### src/rtl/uart_pkg.sv
// Shared UART definitions: data width, default receive-buffer geometry and the
// per-cycle FIFO operation encoding used by the receive buffer.
package uart_pkg;

    localparam int UART_DATA_W          = 8;
    localparam int UART_RX_FIFO_DEPTH   = 16;
    localparam int UART_RX_FIFO_ADDR_W  = $clog2(UART_RX_FIFO_DEPTH);

    // Encoding matches the {push, pop} bit pair so a plain cast selects the op.
    typedef enum logic [1:0] {
        OP_NONE = 2'b00,
        OP_POP  = 2'b01,
        OP_PUSH = 2'b10,
        OP_BOTH = 2'b11
    } fifo_op_e;

endpackage : uart_pkg

### src/rtl/uart_rx_fifo_if.sv
// Receive-buffer bus: byte strobe from the UART receiver, pop/clear from the core,
// and the head byte plus status flags back to the core.
interface uart_rx_fifo_if
    import uart_pkg::*;
#(
    parameter int ADDR_W = UART_RX_FIFO_ADDR_W
);

    logic [UART_DATA_W-1:0] wr_data;
    logic                   wr_valid;
    logic                   rd_en;
    logic                   ovf_clr;
    logic [UART_DATA_W-1:0] rd_data;
    logic                   empty;
    logic                   full;
    logic [ADDR_W:0]        count;
    logic                   overflow;

    modport master (
        output wr_data, wr_valid, rd_en, ovf_clr,
        input  rd_data, empty, full, count, overflow
    );

    modport slave (
        input  wr_data, wr_valid, rd_en, ovf_clr,
        output rd_data, empty, full, count, overflow
    );

endinterface : uart_rx_fifo_if

### src/rtl/uart_fifo_ram.sv
// DEPTH x DATA_W storage: synchronous write port, asynchronous read port, so it can
// map onto distributed RAM or plain registers.
module uart_fifo_ram
    import uart_pkg::*;
#(
    parameter int DEPTH  = UART_RX_FIFO_DEPTH,
    parameter int ADDR_W = UART_RX_FIFO_ADDR_W,
    parameter int DATA_W = UART_DATA_W
) (
    input  logic              clk,
    input  logic              wr_en,
    input  logic [ADDR_W-1:0] wr_addr,
    input  logic [DATA_W-1:0] wr_data,
    input  logic [ADDR_W-1:0] rd_addr,
    output logic [DATA_W-1:0] rd_data
);

    logic [DATA_W-1:0] mem [DEPTH];

    // NOTE: storage has no reset; empty/count gate its validity, and a reset term
    // would block mapping onto RAM primitives.
    always_ff @(posedge clk) begin
        if (wr_en) begin
            mem[wr_addr] <= wr_data;
        end
    end

    assign rd_data = mem[rd_addr];

endmodule : uart_fifo_ram

### src/rtl/uart_rx_fifo.sv
// Receive buffer behind the UART receiver: circular first-word-fall-through FIFO with
// occupancy count, registered empty/full and a sticky overflow flag for dropped bytes.
module uart_rx_fifo
    import uart_pkg::*;
#(
    parameter int DEPTH  = UART_RX_FIFO_DEPTH,
    parameter int ADDR_W = UART_RX_FIFO_ADDR_W
) (
    input logic             clk,
    input logic             rst,
    uart_rx_fifo_if.slave   bus
);

    localparam logic [ADDR_W:0] COUNT_MAX = (ADDR_W + 1)'(DEPTH);

    logic [ADDR_W-1:0] wr_ptr;
    logic [ADDR_W-1:0] rd_ptr;
    logic [ADDR_W:0]   count;
    logic [ADDR_W:0]   count_nxt;
    logic              empty;
    logic              full;
    logic              overflow;
    logic              push;
    logic              pop;
    logic              drop;
    fifo_op_e          op;

    // A full FIFO still accepts a byte when a pop frees a slot in the same cycle.
    assign pop  = bus.rd_en && !empty;
    assign push = bus.wr_valid && (!full || pop);
    assign drop = bus.wr_valid && !push;
    assign op   = fifo_op_e'({push, pop});

    // NOTE: every always_comb output gets a default first, so no path leaves it
    // unassigned and no latch is inferred.
    always_comb begin
        count_nxt = count;
        unique case (op)
            OP_PUSH: count_nxt = count + (ADDR_W + 1)'(1);
            OP_POP:  count_nxt = count - (ADDR_W + 1)'(1);
            default: count_nxt = count;
        endcase
    end

    // NOTE: sequential state uses non-blocking assignments only, so every register
    // samples pre-edge values regardless of statement order.
    always_ff @(posedge clk) begin
        if (rst) begin
            wr_ptr   <= '0;
            rd_ptr   <= '0;
            count    <= '0;
            empty    <= 1'b1;
            full     <= 1'b0;
            overflow <= 1'b0;
        end else begin
            if (push) begin
                wr_ptr <= wr_ptr + ADDR_W'(1);
            end
            if (pop) begin
                rd_ptr <= rd_ptr + ADDR_W'(1);
            end
            count <= count_nxt;
            empty <= (count_nxt == '0);
            full  <= (count_nxt == COUNT_MAX);
            // A drop in the same cycle as ovf_clr keeps the flag set.
            if (drop) begin
                overflow <= 1'b1;
            end else if (bus.ovf_clr) begin
                overflow <= 1'b0;
            end
        end
    end

    uart_fifo_ram #(
        .DEPTH  (DEPTH),
        .ADDR_W (ADDR_W),
        .DATA_W (UART_DATA_W)
    ) u_ram (
        .clk     (clk),
        .wr_en   (push),
        .wr_addr (wr_ptr),
        .wr_data (bus.wr_data),
        .rd_addr (rd_ptr),
        .rd_data (bus.rd_data)
    );

    assign bus.count    = count;
    assign bus.empty    = empty;
    assign bus.full     = full;
    assign bus.overflow = overflow;

endmodule : uart_rx_fifo
### src/flat_wrapper.sv
// flat-port wrapper written by rule: the top's interface ports become plain ports
module uart_rx_fifo_flat import uart_pkg::*;
#(
    parameter int DEPTH  = UART_RX_FIFO_DEPTH,
    parameter int ADDR_W = UART_RX_FIFO_ADDR_W
)
  (clk, rst, bus_wr_data, bus_wr_valid, bus_rd_en, bus_ovf_clr, bus_rd_data, bus_empty, bus_full, bus_count, bus_overflow);
  uart_rx_fifo_if #(.ADDR_W(ADDR_W)) bus_i ();
  input logic clk;
  input logic rst;
  input wire logic [$bits(bus_i.wr_data)-1:0] bus_wr_data;
  input wire logic [$bits(bus_i.wr_valid)-1:0] bus_wr_valid;
  input wire logic [$bits(bus_i.rd_en)-1:0] bus_rd_en;
  input wire logic [$bits(bus_i.ovf_clr)-1:0] bus_ovf_clr;
  output wire logic [$bits(bus_i.rd_data)-1:0] bus_rd_data;
  output wire logic [$bits(bus_i.empty)-1:0] bus_empty;
  output wire logic [$bits(bus_i.full)-1:0] bus_full;
  output wire logic [$bits(bus_i.count)-1:0] bus_count;
  output wire logic [$bits(bus_i.overflow)-1:0] bus_overflow;
  assign bus_i.wr_data = bus_wr_data;
  assign bus_i.wr_valid = bus_wr_valid;
  assign bus_i.rd_en = bus_rd_en;
  assign bus_i.ovf_clr = bus_ovf_clr;
  assign bus_rd_data = bus_i.rd_data;
  assign bus_empty = bus_i.empty;
  assign bus_full = bus_i.full;
  assign bus_count = bus_i.count;
  assign bus_overflow = bus_i.overflow;
  uart_rx_fifo #(.DEPTH(DEPTH), .ADDR_W(ADDR_W)) u_core (.clk(clk), .rst(rst), .bus(bus_i));
endmodule
### config.mk
export PLATFORM = ihp-sg13g2
export DESIGN_NAME = uart_rx_fifo_flat
export DESIGN_NICKNAME = d
export VERILOG_FILES = /design/src/rtl/uart_pkg.sv /design/src/rtl/uart_rx_fifo_if.sv /design/src/rtl/uart_fifo_ram.sv /design/src/rtl/uart_rx_fifo.sv /design/src/flat_wrapper.sv
export SDC_FILE = /design/constraint.sdc
export NUM_CORES = 1
export LEC_CHECK = 0
export ABC_AREA = 1
export BUFFER_PORTS_ARGS = -buffer_cell sg13g2_buf_2
export CORE_MARGIN = 24
export CORE_UTILIZATION = 50
export CTS_BUF_LIST = sg13g2_buf_16
export CTS_CLUSTER_DIAMETER = 80
export CTS_CLUSTER_SIZE = 4
export DETAILED_ROUTE_END_ITERATION = 16
export PLACE_DENSITY_LB_ADDON = 0.1
export SLEW_MARGIN = 20
export SYNTH_ARGS = -nofsm -noshare
export SYNTH_HDL_FRONTEND = slang
export SYNTH_HIERARCHICAL = 1
export SYNTH_SLANG_ARGS = --single-unit
export TNS_END_PERCENT = 5
### constraint.sdc
create_clock -name clk -period 3.6 [get_ports clk]
set_clock_uncertainty 0.05 [all_clocks]
set_input_delay 0.36 -clock clk [delete_from_list [all_inputs] [get_ports clk]]
set_output_delay 0.36 -clock clk [all_outputs]
set_load 0.03 [all_outputs]
==> results of run 1 <==
-- power groups by stage --
stage / clock (mW) / sequential (mW) / combinational, mW
after floorplan: 0 / 2.39 / 0.276
after global placement: 0 / 2.40 / 0.373
after detailed placement: 0 / 2.40 / 0.376
after CTS: 2.69 / 2.39 / 0.379
after global routing: 2.77 / 2.39 / 0.431
final: 2.68 / 2.38 / 0.376
-- routing by layer --
layer	GRT usage	vias up
Metal4	0	0
Metal5	0	-
Metal3	0.130	59
Metal1	-	3338
Metal2	0.175	2674
-- critical path: stages, from the launching register on --
cell,delay [ns]
dfrbpq_1,0.23
inv_2,0.09
buf_1,0.20
buf_1,0.22
buf_1,0.18
nand2b_1,0.08
nand3_1,0.04
nand3_1,0.08
nand3_1,0.05
nand2_1,0.08
buf_2,0.13
-- registers in the layout (all words and copies together) (netlist names) --
register / cells
u_core/bus.count: 5
u_core/bus.empty: 1
u_core/bus.full: 1
u_core/bus.overflow: 1
u_core/rd_ptr: 4
u_core/u_ram/mem: 128
u_core/wr_ptr: 4
-- cell usage in the layout, fill, tap and decap left out, drive strengths merged --
| cell | netlist | layout |
|---|---|---|
| nand2 | 248 | 248 |
| buf | 52 | 154 |
| and3 | 1 | 1 |
| nand3b | 1 | 1 |
| inv | 81 | 97 |
| nor2 | 49 | 49 |
| nor3 | 10 | 10 |
| nand4 | 1 | 1 |
| a21oi | 29 | 29 |
| tiehi | 2 | 144 |
| xnor2 | 3 | 3 |
| nor2b | 4 | 4 |
| dfrbpq | 144 | 144 |
| nand3 | 91 | 91 |
| o21ai | 124 | 124 |
| and2 | 1 | 1 |
| nand2b | 52 | 52 |
-- cell families (layout without fill, tap and decap cells) --
family | count (synthesis) | after routing | share of synthesized area
DFF | 144 | 144 | 0.528
other | 2 | 144 | 0.00109
buffers and inverters | 133 | 251 | 0.0807
xor gates and xnor gates | 3 | 3 | 0.00326
and+or+nand+nor | 458 | 458 | 0.281
AOI/OAI and AO/OA | 153 | 153 | 0.106
-- stage by stage --
step / setup slack, ns / std cells
finish: 1.52 / 1153
global route: 1.30 / 1153
CTS: 1.47 / 1153
detailed placement: 1.71 / 1088
global placement: 1.75 / 1088
floorplan: 2.27 / 1035
-- final timing paths --
| path | to | cells after the start | slack, ns | start |
|---|---|---|---|---|
| setup reg to reg | u_core/u_ram/mem[9][6] | 9 | 1.90 | u_core/bus.empty |
| hold / removal | u_core/u_ram/mem[5][2] | 3 | 0.20 | bus_wr_data[2] |
| setup / recovery | bus_rd_data[3] | 10 | 1.52 | u_core/rd_ptr[2] |
| hold reg to reg | u_core/u_ram/mem[2][6] | 2 | 0.23 | u_core/u_ram/mem[2][6] |
-- area by class of cell --
class | instances | area share
flip-flops and latches | 144 | 0.418
multi-input cells | 614 | 0.308
clock inverters | 16 | 0.00516
clock buffers | 49 | 0.132
repair buffers | 105 | 0.0481
inverters | 81 | 0.0276
tie cells | 144 | 0.0619
==> key figures, run 1 <==
Outcome
  – Status: finished with violations
  – Failing checks: fanout limit

Finish
  – N_diodes: 0
  – Layout cell share with drive strength beyond 1: 0.103
  – Final Instance Area: around 17000 µm²
  – Number of fill cells: 1341
  – Multi-input gate area: between 5000 and 6000 µm²
  – Util after Layout: 0.652
  – Register area: 7050 µm²
  – Nets: ~1200
  – Synthesis-to-layout area growth: 26.5%

Logic synthesis
  – Synth Instances: just under 900
  – Synth top area share: 0.528
  – Area leader, netlist: dfrbpq_1
  – Netlist cell types: 27
  – Synth top cells by count: nand2_1 (229), dfrbpq_1 (144), o21ai_1 (124), nand3_1 (91), inv_1 (75)
  – Syn Std Cell Area: between 10000 and 15000 µm²
  – Yosys reg bits: roughly 140
  – Count leader, synth: nand2_1
  – Syn Area/Cell: about 15 µm²
  – Main synth FF type: dfrbpq_1
  – Synth top area cells: dfrbpq_1 (53%), nand2_1 (12%), o21ai_1 (8.4%)
  – Synth warn: 5
  – Post-synthesis sequential area ratio: 0.528

GRT
  – Total grt overflow: 0
  – Largest net degree at the start of global routing: 17
  – Initial antenna violation count: 0
  – First-pass GRT wire length: roughly 39000 µm
  – Gr usage total: 0.0753
  – Vias in the first global route: 6307

Clock tree
  – Clk slew on worst S/H paths: 0.02 ns
  – Post-CTS setup buffer count: 0
  – H-Tree Depth: 5
  – Clock Tree Root: buf_16
  – TritonCTS clock tree: built
  – Post-CTS resize count: 0
  – Worst-Skew Late Latency: ~0.29 ns
  – CTS Sinks: 144
  – Num CTS Buffers: just under 50
  – CTS Hold Bufs: 0
  – CTS max path bufs: 3

Die
  – Row cnt: 42
  – # IOs: 29
  – Die width: approximately 210 µm
  – Die height: between 200 and 250 µm
  – Initial Util: 0.515
  – Tapcell count: 0
  – Die area: 44700 µm²
  – Core area: 25900 µm²

Routing
  – Post-DRT Antenna Nets: 0
  – Routed wl Metal4: 262 µm
  – Vias: between 6000 and 7000
  – WL final: 24400 µm
  – Drt initial violations: 205
  – Pre-Repair DR Iteration Count: 4
  – Highest metal used: Metal4
  – Metal3 WL: 11700 µm
  – Wl on Metal2: 12500 µm
  – DR WL/cell: approximately 21 µm
  – DRC violations left: 0
  – Avg Vias per Cell: 5.27

Power and ir drop
  – P_int: 4.46 mW
  – Gate power share: 0.069
  – Switching portion of total power: 0.179
  – PnR Total Power: 5.44 mW
  – VDD IR max: 7910 µV
  – Clk network pwr share: 0.492
  – Switch Pwr: 0.975 mW
  – Flop pwr share: 0.439
  – Pwr dens: between 300 and 400 nW/µm²
  – Leakage power: 664 nW

Placed design
  – Post-placement cell area: between 10000 and 15000 µm²
  – Port bufs: 28
  – Detailed Place HPWL: 18200 µm
  – RePlAce Congestion: between 0.4 and 0.5

Worst setup path
  – CP startpoint kind: register
  – CP Capture Type: primary output
  – Maximum fanout along the worst path: 8
  – Setup CP Type: reg2out
  – CP required: 3.19 ns
  – CP arrival: 1.67 ns

Run
  – Max Cap Viol: 0

Timing
  – Maximum clock rate: 480 MHz
  – Max-fanout violation count: 1
  – Final Max Slew Viols: 0
  – Worst-Margin Slew: 0.296 ns
  – Post-route setup TNS: 0 ns
  – WHS: a little under 0.2 ns
  – Final min period: 2.08 ns
  – Slew Limit Headroom: 0.882
  – Final setup violation count: 0
  – Period utilization: 0.579
  – Final Hold Viols: 0
  – RSZ-0062 raised after global routing: no

Min path
  – Worst hold path type: in2reg
Power figures use the tool's default switching activity.
==> run 2: changes to the inputs <==
Clock period 3.6 ns to 1.7 ns, I/O delays scaled along.
==> key figures, run 2 (synthesized netlist as in run 1, its figures left out) <==
Worst setup path
  – Setup CP Type: reg2out
  – R2r setup slk: 0.27 ns (-1.63 ns)
  – R2r worst-path depth: 9 (unchanged)
  – CP arrival: 1.36 ns (-0.31 ns)
  – R2r endpoint: u_core/u_ram/mem[13][4]
  – CP startpoint kind: register
  – CP Capture Type: primary output
  – Worst reg2reg startpoint: u_core/bus.empty
  – CP required: 1.48 ns (-1.71 ns)
  – Maximum fanout along the worst path: 8 (unchanged)

Routing
  – DR WL/cell: 21.4 µm (+0.88%)
  – WL final: 24900 µm (+1.8%)
  – Pre-Repair DR Iteration Count: 4 (unchanged)
  – DRC violations left: 0 (unchanged)
  – Avg Vias per Cell: 5.30 (+0.65%)
  – Drt initial violations: 276 (+35%)
  – Post-DRT Antenna Nets: 0 (unchanged)
  – Vias: 6169 (+1.6%)

Timing
  – Slew Limit Headroom: 0.877 (-0.00499)
  – Post-route setup TNS: 0 ns (unchanged)
  – Final min period: roughly 1.6 ns
  – Final Hold Viols: 0 (unchanged)
  – WHS: 0.0188 ns (-0.179 ns)
  – Final worst slack: 0.124 ns (-1.39 ns)
  – Max-fanout violation count: 1 (unchanged)
  – Maximum clock rate: 634 MHz
  – Final setup violation count: 0 (unchanged)
  – Worst-Margin Slew: 0.308 ns (+0.0125 ns)
  – Final Max Slew Viols: 0 (unchanged)
  – Period utilization: 0.927

Finish
  – Layout cell share with drive strength beyond 1: 0.118 (+0.0145)
  – Commonest cells after routing, fill and taps aside: nand2_1 (229), tiehi (144), dfrbpq_1 (142)
  – Biggest regs: u_core/u_ram/mem x128, u_core/bus.count x5
  – Synthesis-to-layout area growth: 28.1%
  – N_diodes: 0 (unchanged)
  – Largest register FFs: 128 (unchanged)
  – Nets: 1163 (+0.95%)
  – Final Instance Area: 17100 µm² (+1.2%)
  – Top reg by flops: u_core/u_ram/mem
  – Commonest non-fill, non-tap cell in the layout: nand2_1

Placed design
  – Post-placement cell area: 14700 µm² (+0.49%)
  – Detailed Place HPWL: 18500 µm (+1.5%)
  – RePlAce Congestion: 0.481 (-0.72%)
  – Port bufs: 28 (unchanged)
  – Place WS: 0.243 ns (-1.47 ns)

Power and ir drop
  – VDD IR max: 18700 µV (+140%)
  – Leakage power: 668 nW (+0.58%)
  – Pwr dens: 674 nW/µm² (+110%)
  – PnR Total Power: 11.5 mW (+110%)

Die
  – Die area: 44700 µm² (unchanged)
  – Initial Util: 0.515 (unchanged)
  – Core area: 25900 µm² (unchanged)
  – Tapcell count: 0 (unchanged)
  – # IOs: 29 (unchanged)
  – Die width: 211 µm (unchanged)
  – Die height: 211 µm (unchanged)
  – Row cnt: 42 (unchanged)

Clock tree
  – Num CTS Buffers: 49 (unchanged)
  – Clock Tree Root: buf_16
  – CTS Sinks: 144 (unchanged)
  – Clk slew on worst S/H paths: 0.02 ns (about the same)
  – CTS max path bufs: 3 (unchanged)
  – TritonCTS clock tree: built
  – H-Tree Depth: 5 (unchanged)
  – Post-CTS setup buffer count: 0 (unchanged)
  – Worst-Skew Late Latency: 0.28 ns (about the same)

Min path
  – Worst hold start: rst
  – Hold Path Stages: 2 (-1)
  – Hold Path Sink: u_core/bus.overflow
  – Worst hold path type: in2reg

GRT
  – Vias in the first global route: 6391 (+1.3%)
  – Gr usage total: 0.0760 (+0.000711)
  – First-pass GRT wire length: 39800 µm (+2.0%)
  – Largest net degree at the start of global routing: 17 (unchanged)
  – Total grt overflow: 0 (unchanged)
  – Initial antenna violation count: 0 (unchanged)

Outcome
  – Status: finished with violations
  – Failing checks: fanout limit

Run
  – Max Cap Viol: 0 (unchanged)
run 2: per-layer routing:
metal	share of wire	wire [µm]	GRT usage	vias to the layer above
Metal3	0.48	12000	0.134	73
Metal2	0.50	12500	0.174	2741
Metal4	0.017	420	0	0
Metal1	-	-	-	3355
Metal5	0	0	0	-
run 2: power by group:
| part | total (mW) | internal (mW) | switching [mW] |
|---|---|---|---|
| Sequential | 5.05 | 4.95 | 0.102 |
| Clock | 5.65 | 4.20 | 1.45 |
| Combinational | 0.817 | 0.313 | 0.504 |
run 2: worst max path at each step:
stage	startpoint	endpoint
CTS	u_core/rd_ptr[2]	bus_rd_data[2]
finish	u_core/rd_ptr[1]	bus_rd_data[3]
detailed placement	bus_rd_en	u_core/u_ram/mem[5][4]
global route	u_core/rd_ptr[2]	bus_rd_data[1]
floorplan	u_core/bus.empty	u_core/u_ram/mem[9][5]
global placement	bus_rd_en	u_core/u_ram/mem[5][4]
run 2: cell type report:
cell class,instances,area (µm²)
clock inverters,16,87.1
inverters,81,474
multi-input cells,614,5200
tie cells,144,1050
clock buffers,49,2220
fillers,1285,8810
flip-flops and latches,144,7060
repair buffers,116,1010
run 2: stage by stage:
stage               cells   util
detailed placement   1093  0.566
finish               1164  0.660
CTS                  1164  0.659
global placement     1093  0.566
global route         1164  0.660
floorplan            1035      -
run 2: timing repair:
action | CTS | global route
hold buffers | 6 | 0
resized for setup | 1 | 13
endpoints found under the hold margin | 8 | 0
setup endpoints to repair | 1 | 8
run 2: worst max-delay path, stage by stage (launching register included):
cell,delay [ns]
dfrbpq_1,0.23
inv_1,0.20
buf_2,0.20
nand3_1,0.15
nand3_1,0.08
nand2_1,0.09
buf_2,0.12
